## src/rtl/alu_pipe_if.sv

```systemverilog
// alu_pipe_if: operand/result handshake bundle for alu_pipe.
// master = producer/consumer side (decode and writeback), slave = the ALU.
interface alu_pipe_if #(
  parameter int WIDTH = 32
);
  logic             in_valid;
  logic             in_ready;
  logic [WIDTH-1:0] in1;
  logic [WIDTH-1:0] in2;
  logic [5:0]       sel;
  logic             out_valid;
  logic             out_ready;
  logic [WIDTH-1:0] out;

  modport master (
    output in_valid, in1, in2, sel, out_ready,
    input  in_ready, out_valid, out
  );

  modport slave (
    input  in_valid, in1, in2, sel, out_ready,
    output in_ready, out_valid, out
  );
endinterface

```

## src/rtl/alu_pipe.sv

```systemverilog
// alu_pipe: DLX-style ALU with a registered valid/ready result stage.
// Define ALU_PIPE_MUL_EN to add the iterative shift-add multiplier (sel 101000).
module alu_pipe #(
  parameter int WIDTH = 32,
  parameter int SHW   = $clog2(WIDTH)
) (
  input  logic      clk,
  input  logic      rst_n,
  alu_pipe_if.slave bus
);
  // state  | meaning
  // S_IDLE | single-cycle ops accepted while the result slot is empty or draining
  // S_MUL  | shift-add multiply in flight, one multiplier bit per cycle

  localparam logic [5:0] OP_AND = 6'b000000;
  localparam logic [5:0] OP_OR  = 6'b000001;
  localparam logic [5:0] OP_XOR = 6'b000010;
  localparam logic [5:0] OP_SRA = 6'b000100;
  localparam logic [5:0] OP_SRL = 6'b000101;
  localparam logic [5:0] OP_SLL = 6'b000110;
  localparam logic [5:0] OP_ADD = 6'b100000;
  localparam logic [5:0] OP_SEQ = 6'b110000;
  localparam logic [5:0] OP_SNE = 6'b110001;
  localparam logic [5:0] OP_SLT = 6'b110010;
  localparam logic [5:0] OP_SGT = 6'b110011;
  localparam logic [5:0] OP_SLE = 6'b110100;
  localparam logic [5:0] OP_SGE = 6'b110110;
  localparam logic [5:0] OP_SUB = 6'b111000;

  function automatic logic [WIDTH-1:0] alu_result(
    input logic [WIDTH-1:0] a,
    input logic [WIDTH-1:0] b,
    input logic [5:0]       op
  );
    logic [SHW-1:0]   amt;
    logic [WIDTH-1:0] r;
    amt = b[SHW-1:0];
    r   = '0;
    case (op)
      OP_AND: r = a & b;
      OP_OR:  r = a | b;
      OP_XOR: r = a ^ b;
      OP_SRA: r = $signed(a) >>> amt;
      OP_SRL: r = a >> amt;
      OP_SLL: r = a << amt;
      OP_ADD: r = a + b;
      OP_SUB: r = a - b;
      OP_SEQ: r = {{(WIDTH-1){1'b0}}, (a == b)};
      OP_SNE: r = {{(WIDTH-1){1'b0}}, (a != b)};
      OP_SLT: r = {{(WIDTH-1){1'b0}}, ($signed(a) <  $signed(b))};
      OP_SGT: r = {{(WIDTH-1){1'b0}}, ($signed(a) >  $signed(b))};
      OP_SLE: r = {{(WIDTH-1){1'b0}}, ($signed(a) <= $signed(b))};
      OP_SGE: r = {{(WIDTH-1){1'b0}}, ($signed(a) >= $signed(b))};
      default: r = '0;
    endcase
    return r;
  endfunction

  logic [WIDTH-1:0] out_q;
  logic             out_valid_q;
  logic             in_ready;
  logic             accept;

  assign bus.out       = out_q;
  assign bus.out_valid = out_valid_q;
  assign bus.in_ready  = in_ready;
  assign accept        = bus.in_valid && in_ready;

`ifdef ALU_PIPE_MUL_EN
  localparam logic [5:0] OP_MUL = 6'b101000;

  typedef enum logic {S_IDLE, S_MUL} state_t;

  state_t           state;
  logic [SHW-1:0]   cnt;
  logic [WIDTH-1:0] mcand;
  logic [WIDTH-1:0] mplier;
  logic [WIDTH-1:0] acc;
  logic [WIDTH-1:0] acc_next;

  assign acc_next = acc + (mplier[0] ? mcand : '0);
  assign in_ready = (state == S_IDLE) && (!out_valid_q || bus.out_ready);

  always_ff @(posedge clk or negedge rst_n) begin
    if (!rst_n) begin
      out_q       <= '0;
      out_valid_q <= 1'b0;
      state       <= S_IDLE;
      cnt         <= '0;
      mcand       <= '0;
      mplier      <= '0;
      acc         <= '0;
    end else begin
      if (out_valid_q && bus.out_ready) out_valid_q <= 1'b0;
      case (state)
        S_IDLE: begin
          if (accept) begin
            if (bus.sel == OP_MUL) begin
              state  <= S_MUL;
              cnt    <= SHW'(WIDTH - 1);
              mcand  <= bus.in1;
              mplier <= bus.in2;
              acc    <= '0;
            end else begin
              out_q       <= alu_result(bus.in1, bus.in2, bus.sel);
              out_valid_q <= 1'b1;
            end
          end
        end
        S_MUL: begin
          acc    <= acc_next;
          mcand  <= mcand << 1;
          mplier <= mplier >> 1;
          // slot is guaranteed free here: MUL is only accepted when it drains
          if (cnt == '0) begin
            out_q       <= acc_next;
            out_valid_q <= 1'b1;
            state       <= S_IDLE;
          end else begin
            cnt <= cnt - SHW'(1);
          end
        end
      endcase
    end
  end
`else
  assign in_ready = !out_valid_q || bus.out_ready;

  always_ff @(posedge clk or negedge rst_n) begin
    if (!rst_n) begin
      out_q       <= '0;
      out_valid_q <= 1'b0;
    end else begin
      if (out_valid_q && bus.out_ready) out_valid_q <= 1'b0;
      if (accept) begin
        out_q       <= alu_result(bus.in1, bus.in2, bus.sel);
        out_valid_q <= 1'b1;
      end
    end
  end
`endif

endmodule

```

## src/flat_wrapper.sv

```systemverilog
// flat-port wrapper written by rule: the top's interface ports become plain ports
module alu_pipe_flat 
#(
  parameter int WIDTH = 32,
  parameter int SHW   = $clog2(WIDTH)
)
  (clk, rst_n, bus_in_valid, bus_in1, bus_in2, bus_sel, bus_out_ready, bus_in_ready, bus_out_valid, bus_out);
  alu_pipe_if #(.WIDTH(WIDTH)) bus_i ();
  input  logic clk;
  input  logic rst_n;
  input wire logic [$bits(bus_i.in_valid)-1:0] bus_in_valid;
  input wire logic [$bits(bus_i.in1)-1:0] bus_in1;
  input wire logic [$bits(bus_i.in2)-1:0] bus_in2;
  input wire logic [$bits(bus_i.sel)-1:0] bus_sel;
  input wire logic [$bits(bus_i.out_ready)-1:0] bus_out_ready;
  output wire logic [$bits(bus_i.in_ready)-1:0] bus_in_ready;
  output wire logic [$bits(bus_i.out_valid)-1:0] bus_out_valid;
  output wire logic [$bits(bus_i.out)-1:0] bus_out;
  assign bus_i.in_valid = bus_in_valid;
  assign bus_i.in1 = bus_in1;
  assign bus_i.in2 = bus_in2;
  assign bus_i.sel = bus_sel;
  assign bus_i.out_ready = bus_out_ready;
  assign bus_in_ready = bus_i.in_ready;
  assign bus_out_valid = bus_i.out_valid;
  assign bus_out = bus_i.out;
  alu_pipe #(.WIDTH(WIDTH), .SHW(SHW)) u_core (.clk(clk), .rst_n(rst_n), .bus(bus_i));
endmodule
```

## config.mk

```make
export PLATFORM = asap7
export DESIGN_NAME = alu_pipe_flat
export DESIGN_NICKNAME = d
export VERILOG_FILES = /design/src/rtl/alu_pipe_if.sv /design/src/rtl/alu_pipe.sv /design/src/flat_wrapper.sv
export SDC_FILE = /design/constraint.sdc
export NUM_CORES = 1
export LEC_CHECK = 0
export BUFFER_PORTS_ARGS = -buffer_cell BUFx2_ASAP7_75t_R
export CAP_MARGIN = 30
export CORE_MARGIN = 2
export CORE_UTILIZATION = 30
export CORNER = TC
export DETAILED_ROUTE_END_ITERATION = 8
export PLACE_DENSITY = 0.51
export RECOVER_POWER = 25
export SLEW_MARGIN = 20
export SYNTH_ARGS = -nofsm -noshare
export SYNTH_HDL_FRONTEND = slang
export SYNTH_SLANG_ARGS = --single-unit
```

## constraint.sdc

```tcl
# times in ps, capacitances in fF
create_clock -name clk -period 1010 [get_ports clk]
set_input_delay 151.5 -clock clk [delete_from_list [all_inputs] [get_ports clk]]
set_output_delay 151.5 -clock clk [all_outputs]
set_load 0.5 [all_outputs]
```

==> metrics.txt, run 1 <==
outcome completed; CP max FO 88; CTS tree built; Core ar. 559 sq um; synth warn 1; Req. time, crit path 1045 ps; Worst Skew between 2 and 2.5 ps; Num CTS Buffers 5; Critical Path Source bus_in2[0]; CP Class in -> reg; Initial Util between 30 and 40%; synth top area cells AO21x1, OA211x2, DFFASRHQNx1; final hold viol count 0; Top cell by count, worst path OA21x2; average size of a mapped cell 0.109 sq um; RSZ-0062 raised after global routing false; Final Max Slew Viols 0; Slew HR 27.6%; grt ovf 0; top-area cell type share of the netlist area roughly 9.8%; Vias/cell 9.38; Post-Syn Instances 1572; Fillers 2826; multi-input logic area around 140 sq um; first-pass GRT wire length about 9000 um; most numerous cell in the Yosys netlist AO21x1; cell taking the most area after synthesis AO21x1; number of max-cap violations 0; clk sinks 33; number of gates resized after cts 0; Synth Cell Area 171 sq um; largest net degree at the start of global routing 89; Worst Tran Pin Value 232 ps; Inserted Diodes 0; Root Buffer BUFx8; P_leak 133 nW; per-cell routed wire length roughly 3.7 um; FF+latch count, synth 33; Netlist cell types roughly 50; I/O Buffers 107; DP Wirelength 5130 um; HP Class reg -> reg; top achievable clock speed 1.45 GHz; remaining antenna violation count 0; CTS max path bufs 2; Post-CTS Setup Inserts 0; Post-DP Area roughly 180 sq um; H-tree Lvls 2; DRC errors left 0; Cell Chain, Critical Path BUFx4 -> INVx2 -> OA21x2 -> OA31x2 -> OA21x2 -> OR2x2 -> AO21x2 -> NAND2x2 -> AOI211x1 -> NOR2x1 -> FAx1 -> XOR2x2 -> OR5x1 -> OA211x2 -> NAND2x1 -> OR3x1 -> OA22x2; PwrDens about 1700 nW/um^2; die width 27.9 um; design area 177 sq um; HP Start u_core.bus.out[31]; R2R Path Start u_core.bus.out_valid; Total GRT Usage 9.57%; DRT iter0 DRCs 476; GP Congestion 0.645; share of cells above drive strength 1 45.4%; Setup TNS Final 0 ps; CP endpoint kind flop; synth-to-layout area growth 3.12%; Die H between 20 and 30 um; Site Rows 87; Worst Path Arrival 723 ps; 1st-pass router iterations 4; Post-CTS Hold Fix Bufs 0; FF+latch area 12.5 sq um; IO Pins 108; DIE AREA 778 sq um; VDD IR max 0.000629 V; Post-synth top flop DFFASRHQNx1; crit path max-delay cell type BUFx4; vias in the first global route 13880; minimum clock period between 600 and 700 ps; top cell family by delay on the critical path compound AO/OA/AOI/OAI gates; post-synthesis sequential area ratio 7.31%; Worst Path Buf+Inv 2; Routed WL about 6500 um; CTS clock-pin slew for the worst setup and hold paths 16 ps; slowest stage delay, CP 69 ps; final setup vio count 0; Post-synth ARST share 100%; routed vias 16628; Post-synth top cells AO21x1, OA211x2, INVx1; # nets final ~1700; Worst-Skew Late Latency 52 ps; period utilization 68.1%; crit path launch type primary input
==> state kept, by name, summed over array words and instances (netlist names) <==
| signal | flops |
|---|---|
| u_core.bus.out_valid | 1 |
| u_core.bus.out | 32 |
==> worst register-to-register path, stage by stage, from the launching register on <==
cell,delay [ps]
DFFASRHQNx1,60
OR2x2,46
NAND2x1,67
BUFx3,59
AO221x1,45
INVx1,14
OA211x2,39
OA221x2,31
AOI21x1,14
==> cell usage in the layout (no fill, tap or decap), types with 37 or more instances in the layout <==
master / netlist / layout
OA211x2: 138 / 138
OA21x2: 109 / 109
AND2x2: 109 / 109
AOI22x1: 37 / 37
OR2x2: 43 / 43
OR3x1: 62 / 62
AND3x1: 42 / 42
NOR2x1: 50 / 50
BUFx2: 97 / 107
NAND2x1: 104 / 104
XNOR2x2: 55 / 55
AO21x1: 191 / 191
INVx1: 126 / 124
MAJx2: 45 / 45
==> final timing paths <==
kind                            slack, ps            endpoint  cells after the start
max in group asynchronous             842   u_core.bus.out[5]                      1
worst min register to register         57  u_core.bus.out[31]                      1
worst min-delay path                   57  u_core.bus.out[31]                      1
worst max register to register        615   u_core.bus.out[6]                      8
worst max-delay path                  322   u_core.bus.out[0]                     17
min in group asynchronous             131  u_core.bus.out[28]                      1
==> per-stage QoR <==
step                util [%]  setup WS (ps)  hold slack [ps]  instances  power (mW)
finish                  31.6            322             57.2       1772       0.301
global route            31.6            304             59.0       1772       0.311
CTS                     31.6            328             57.4       1772       0.300
detailed placement      31.4            272             57.6       1764       0.260
global placement        31.4            278             57.2       1764       0.259
floorplan                  -            380             55.2       1604       0.224
==> cell type report <==
cell class,count,area share [%]
flip-flops and latches,33,7.08
inverters,127,3.17
clock inverters,1,0.0413
well taps,174,2.87
repair buffers,123,5.26
multi-input cells,1274,80.1
clock buffers,7,0.636
tie cells,33,0.817
==> routing by layer <==
layer  track usage (%)  vias to the layer above  wire (um)
M1                   -                     5778          -
M2                22.3                     9338       2440
M3                19.0                     1398       3050
M4                3.48                      109        817
M5                1.49                        5        156
M6              0.0238                        0          3
M7             0.00724                        -          0
==> power by group <==
group	internal [mW]	total, mW	switching (mW)
registers	0.0408	0.0450	0.00424
clock network	0.0215	0.0388	0.0173
logic	0.101	0.217	0.116
total	0.163	0.301	0.137
==> kinds of logic (layout without fill, tap and decap cells) <==
kind of cell / count (synthesis) / in the layout / synth area share (%)
flops: 33 / 33 / 7.31
simple gates: 466 / 466 / 24.5
other cells: 1 / 33 / 0.0255
buf+inv: 264 / 258 / 10.1
fa+ha+maj: 47 / 47 / 3.69
compound gates: 679 / 679 / 46.7
xor+xnor: 82 / 82 / 7.69
Note: power is estimated with default switching activity, not from simulation.
==> inputs of run 2 (changes only) <==
==> constraint.sdc (replaced) <==
# times in ps, capacitances in fF
create_clock -name clk -period 650 [get_ports clk]
set_input_delay 97.5 -clock clk [delete_from_list [all_inputs] [get_ports clk]]
set_output_delay 97.5 -clock clk [all_outputs]
set_load 0.5 [all_outputs]
==> run 2 against run 1 <==
Register-to-register slack lost 330 ps. Combinational power up 57%. Worst hold slack better by 0.15 ps. Wire length rose by 2.6%. Critical path depth unchanged. Sequential share of layout area shrank 0.075 points. Cell area rose by 1.1%. Critical endpoint unchanged.
==> metrics.txt, run 2 (same netlist as run 1, synthesis figures left out) <==
Routed WL 6640 um (+2.6%); DRC errors left 0 (unchanged); Worst Hold Depth 1 (unchanged); Slew HR 32.6% (+5.0 points); GP Congestion 0.645 (about the same); vias in the first global route 13674 (-1.5%); Worst Skew 2.30 ps (+0.264 ps); CP max FO 8 (-91%); PnR worst setup slack 88.0 ps (-234 ps); Worst Tran Pin Value 216 ps (-15.9 ps); Post-CTS Setup Inserts 0 (unchanged); minimum clock period 562 ps; Post-DP Area 177 sq um (+0.73%); outcome completed; DRT iter0 DRCs 392 (-18%); # nets final 1686 (+0.78%); CTS clock-pin slew for the worst setup and hold paths 18 ps (+2 ps); synth-to-layout area growth 4.22%; switching power 220 uW (+60%); reg2reg end u_core.bus.out[25]; pre-CTS WS 36.9 ps (-235 ps); Register-to-Register Path Depth 7 (-1); HP Class reg -> reg; Worst-Skew Late Latency 53 ps (+2 ps); Post-CTS Hold Fix Bufs 0 (unchanged); commonest non-fill, non-tap cell in the layout AO21x1; R2R Setup Slk 280 ps (-335 ps); largest net degree at the start of global routing 149 (+67%); design area 178 sq um (+1.1%); most frequent cells in the layout AO21x1, OA211x2, INVx1; Inserted Diodes 0 (unchanged); Vias/cell 9.30 (-0.94%); CP endpoint kind flop; first-pass GRT wire length 9140 um (+1.5%); crit path launch type primary input; Root Buffer BUFx8; Final Max Slew Viols 0 (unchanged); Comb power frac 70.7% (-1.4 points); grt ovf 0 (unchanged); H-tree Lvls 2 (unchanged); Setup TNS Final 0 ps (unchanged); remaining antenna violation count 0 (unchanged); final setup vio count 0 (unchanged); CP Class in -> reg; per-cell routed wire length 3.72 um (+1.9%); Worst Path Arrival 599 ps (-124 ps); Req. time, crit path 687 ps (-358 ps); HP Start u_core.bus.out[9]; CTS max path bufs 2 (unchanged); switching share of power 45.6% (-0.099 points); sequential power share 14.5% (-0.5 points); P_leak 136 nW (+2.4%); top achievable clock speed 1.78 GHz; Core ar. 559 sq um (unchanged); RSZ-0062 raised after global routing false; Site Rows 87 (unchanged); period utilization 86.5%; CTS tree built; max FFs per register 32 (unchanged); IO Pins 108 (unchanged); I/O Buffers 107 (unchanged); Total GRT Usage 9.80% (+0.23 points); Placed Cells incl. Taps 1776 (+0.68%); number of max-cap violations 0 (unchanged); utilization after layout 31.9% (+0.34 points); Die H 27.9 um (unchanged); DP Wirelength 5240 um (+2.1%); Num CTS Buffers 5 (unchanged); PwrDens 2700 nW/um^2 (+58%); clk sinks 33 (unchanged); VDD IR max 0.00104 V (+66%); number of gates resized after cts 0 (unchanged); routed vias 16592 (-0.22%); Clk pwr share 14.7% (+1.8 points); final hold viol count 0 (unchanged); R2R Path Start u_core.bus.out_valid; internal power 262 uW (+60%); hold endpoint u_core.bus.out[9]; die width 27.9 um (unchanged); share of cells above drive strength 1 45.8% (+0.44 points); 1st-pass router iterations 4 (unchanged); DIE AREA 778 sq um (unchanged); Initial Util 30.6% (unchanged); Fillers 2774 (-1.8%); Post-Layout Cell Count 1785 (+0.73%)
run 2: routing by layer:
layer	vias to the layer above	wire, um	global-route usage (%)
M2	9360	2500	22.8
M5	0	215	2.16
M1	5804	-	-
M6	0	0	0
M3	1317	2990	18.4
M7	-	0	0
M4	111	935	4.46
run 2: power by group through the flow:
stage	combinational [mW]	sequential [mW]	clock, mW
floorplan	0.278	0.0698	0
global placement	0.335	0.0712	0
detailed placement	0.335	0.0714	0
CTS	0.336	0.0701	0.0716
global route	0.352	0.0707	0.0740
finish	0.341	0.0701	0.0708
run 2: layout make-up:
| cell class | count | area, sq um | share of cell area (%) |
|---|---|---|---|
| multi-input cells | 1274 | 141 | 79.3 |
| flip-flops and latches | 33 | 12.5 | 7.01 |
| repair buffers | 136 | 11.0 | 6.17 |
| inverters | 127 | 5.60 | 3.14 |
| well taps | 174 | 5.07 | 2.84 |
| tie cells | 33 | 1.44 | 0.809 |
| clock buffers | 7 | 1.28 | 0.719 |
| clock inverters | 1 | 0.0875 | 0.0490 |
run 2: worst max-delay path, cell delays in order:
cell      delay [ps]
BUFx2             25
XNOR2x2           52
AND2x2            28
AO32x1            32
AO221x1           31
AO221x1           31
AO21x2            35
NAND2x2           21
AOI211x1          25
NOR2x1            20
FAx1              29
XOR2x2            35
OR5x1             46
OA211x2           38
NAND2x1           11
OR3x1             17
OA22x2            21
run 2: how the worst max path moves through the flow:
stage / from / endpoint / cells past startpoint
6_report: bus_in2[19] / u_core.bus.out[0] / 17
3_5_place_dp: bus_in2[19] / u_core.bus.out[0] / 17
5_1_grt: bus_in1[15] / u_core.bus.out[0] / 17
2_1_floorplan: bus_in1[19] / u_core.bus.out[0] / 17
4_1_cts: bus_in2[19] / u_core.bus.out[0] / 17
3_3_place_gp: bus_in2[19] / u_core.bus.out[0] / 17
run 2: through the flow:
step	power, mW	hold slack, ps
4_1_cts	0.478	57.6
2_1_floorplan	0.348	55.2
3_3_place_gp	0.406	56.9
6_report	0.482	57.3
5_1_grt	0.497	58.5
3_5_place_dp	0.407	57.8
==> inputs of run 3 (changes only) <==
--- a/config.mk
+++ b/config.mk
@@ -10,6 +10,7 @@
 export CORE_MARGIN = 2
 export CORE_UTILIZATION = 30
 export CORNER = TC
+export CTS_CLUSTER_SIZE = 10
 export DETAILED_ROUTE_END_ITERATION = 8
 export PLACE_DENSITY = 0.51
 export RECOVER_POWER = 25
==> constraint.sdc (replaced) <==
# times in ps, capacitances in fF
create_clock -name clk -period 650 [get_ports clk]
set_input_delay 65 -clock clk [delete_from_list [all_inputs] [get_ports clk]]
set_output_delay 65 -clock clk [all_outputs]
set_load 0.5 [all_outputs]
==> run 3 against run 2 <==
Cell area down 0.70%. Sequential share of layout area is essentially flat. Non-clock buffer count decreased by 9. Worst hold slack worse by 17 ps. Wire length barely moved. Critical path depth unchanged. Highest routed layer is now M6.
==> metrics.txt, run 3 (same netlist as run 1, synthesis figures left out) <==
outcome completed; DIE AREA 778 sq um (unchanged); first-pass GRT wire length 9110 um (-0.37%); routed vias 16414 (-1.1%); final hold viol count 0 (unchanged); DRT iter0 DRCs 479 (+22%); WL M4 1010 um (+8.1%); Die H 27.9 um (unchanged); die width 27.9 um (unchanged); crit path launch type primary input; Post-DP Area 176 sq um (-0.46%); VDD IR max 0.000781 V (-25%); P_leak 134 nW (-1.4%); Core ar. 559 sq um (unchanged); PnR worst setup slack 112 ps (+23.8 ps); Register-to-Register Path Depth 7 (unchanged); minimum clock period 538 ps (-23.8 ps); remaining antenna violation count 0 (unchanged); share of cells above drive strength 1 45.5% (-0.30 points); Final Max Slew Viols 0 (unchanged); most frequent cells in the layout AO21x1, OA211x2, INVx1; overall power 477 uW (-0.93%); pre-CTS WS 59.8 ps (+22.9 ps); grt ovf 0 (unchanged); Fillers 2825 (+1.8%); H-tree Lvls 2 (unchanged); clk sinks 33 (unchanged); Worst-Skew Late Latency 52 ps (-2 ps); synth-to-layout area growth 3.49%; DRC errors left 0 (unchanged); Worst Tran Pin Value 311 ps (+95.5 ps); I/O Buffers 107 (unchanged); Slew HR 2.75% (-30 points); CP endpoint kind flop; Min Hold Slack 40.5 ps (-16.8 ps); IO Pins 108 (unchanged); largest net degree at the start of global routing 148 (-0.67%); Initial Util 30.6% (unchanged); Placed Cells incl. Taps 1768 (-0.45%); GP Congestion 0.639 (-1.0%); number of gates resized after cts 0 (unchanged); Setup TNS Final 0 ps (unchanged); Post-Layout Cell Count 1776 (-0.50%); Total GRT Usage 9.78% (-0.026 points); CTS clock-pin slew for the worst setup and hold paths 17 ps (about the same); top achievable clock speed 1.86 GHz (+4.4%); 1st-pass router iterations 4 (unchanged); FF+latch area 12.5 sq um (unchanged); final setup vio count 0 (unchanged); Inserted Diodes 0 (unchanged); number of max-cap violations 0 (unchanged); Worst Skew 2.52 ps (+0.218 ps); CP Class in -> reg; utilization after layout 31.7% (-0.22 points); CP max FO 10 (+2); # nets final 1677 (-0.53%); per-cell routed wire length 3.74 um (+0.48%); period utilization 82.8% (-3.7 points); design area 177 sq um (-0.70%); CTS max path bufs 2 (unchanged); commonest non-fill, non-tap cell in the layout AO21x1; wl on M2 2410 um (-3.7%); CTS tree built; DP Wirelength 5200 um (-0.71%); Post-CTS Setup Inserts 0 (unchanged); highest routed layer M6; Routed WL 6640 um (about the same); Post-CTS Hold Fix Bufs 0 (unchanged); M3 wire len 3010 um (+0.57%); Vias/cell 9.24 (-0.57%); max FFs per register 32 (unchanged); RSZ-0062 raised after global routing false; multi-input logic area 141 sq um (unchanged); Root Buffer BUFx8; vias in the first global route 13650 (-0.18%); Site Rows 87 (unchanged); Req. time, crit path 686 ps (about the same); PwrDens 2690 nW/um^2 (-0.23%); Num CTS Buffers 5 (unchanged); Worst Path Arrival 575 ps (-24 ps); HP Class in -> async
run 3: power breakdown:
part           leakage (nW)  switching, mW  internal (mW)
clock                  1.91         0.0295         0.0398
combinational           126          0.181          0.157
sequential             5.95        0.00669         0.0633
total                   134          0.217          0.260
run 3: worst max-delay path, stage by stage:
cell and delay [ps]:
BUFx2 31, XNOR2x2 57, AND2x2 31, AO32x1 31
AO221x1 29, AO221x1 31, AO21x2 34, NAND2x2 21
AOI211x1 23, NOR2x1 20, FAx1 29, XOR2x2 35
OR5x1 46, OA211x2 37, NAND2x1 11, OR3x1 17
OA22x2 21
run 3: path summary, 6_finish.rpt:
check	endpoint	from	slack [ps]
setup / recovery	u_core.bus.out[0]	bus_in1[20]	112
hold / removal	u_core.bus.out[24]	rst_n	41
setup reg to reg	u_core.bus.out[23]	u_core.bus.out_valid	284
hold reg to reg	u_core.bus.out[21]	u_core.bus.out[21]	57
max in group asynchronous	u_core.bus.out[17]	rst_n	564
min in group clk	u_core.bus.out_valid	bus_in_valid	51
run 3: layout make-up:
cell class	count	share of cell area, %
Sequential cell	33	7.06
Clock buffer	7	0.724
Multi-Input combinational cell	1274	79.8
Timing Repair Buffer	127	5.50
Tap cell	174	2.86
Tie cell	33	0.814
Inverter	127	3.16
Clock inverter	1	0.0494
run 3: per-layer routing:
metal | vias up | track usage [%]
M1 | 5786 | -
M2 | 9096 | 22.7
M3 | 1397 | 18.5
M4 | 122 | 4.45
M5 | 13 | 1.71
M6 | 0 | 0.437
M7 | - | 0
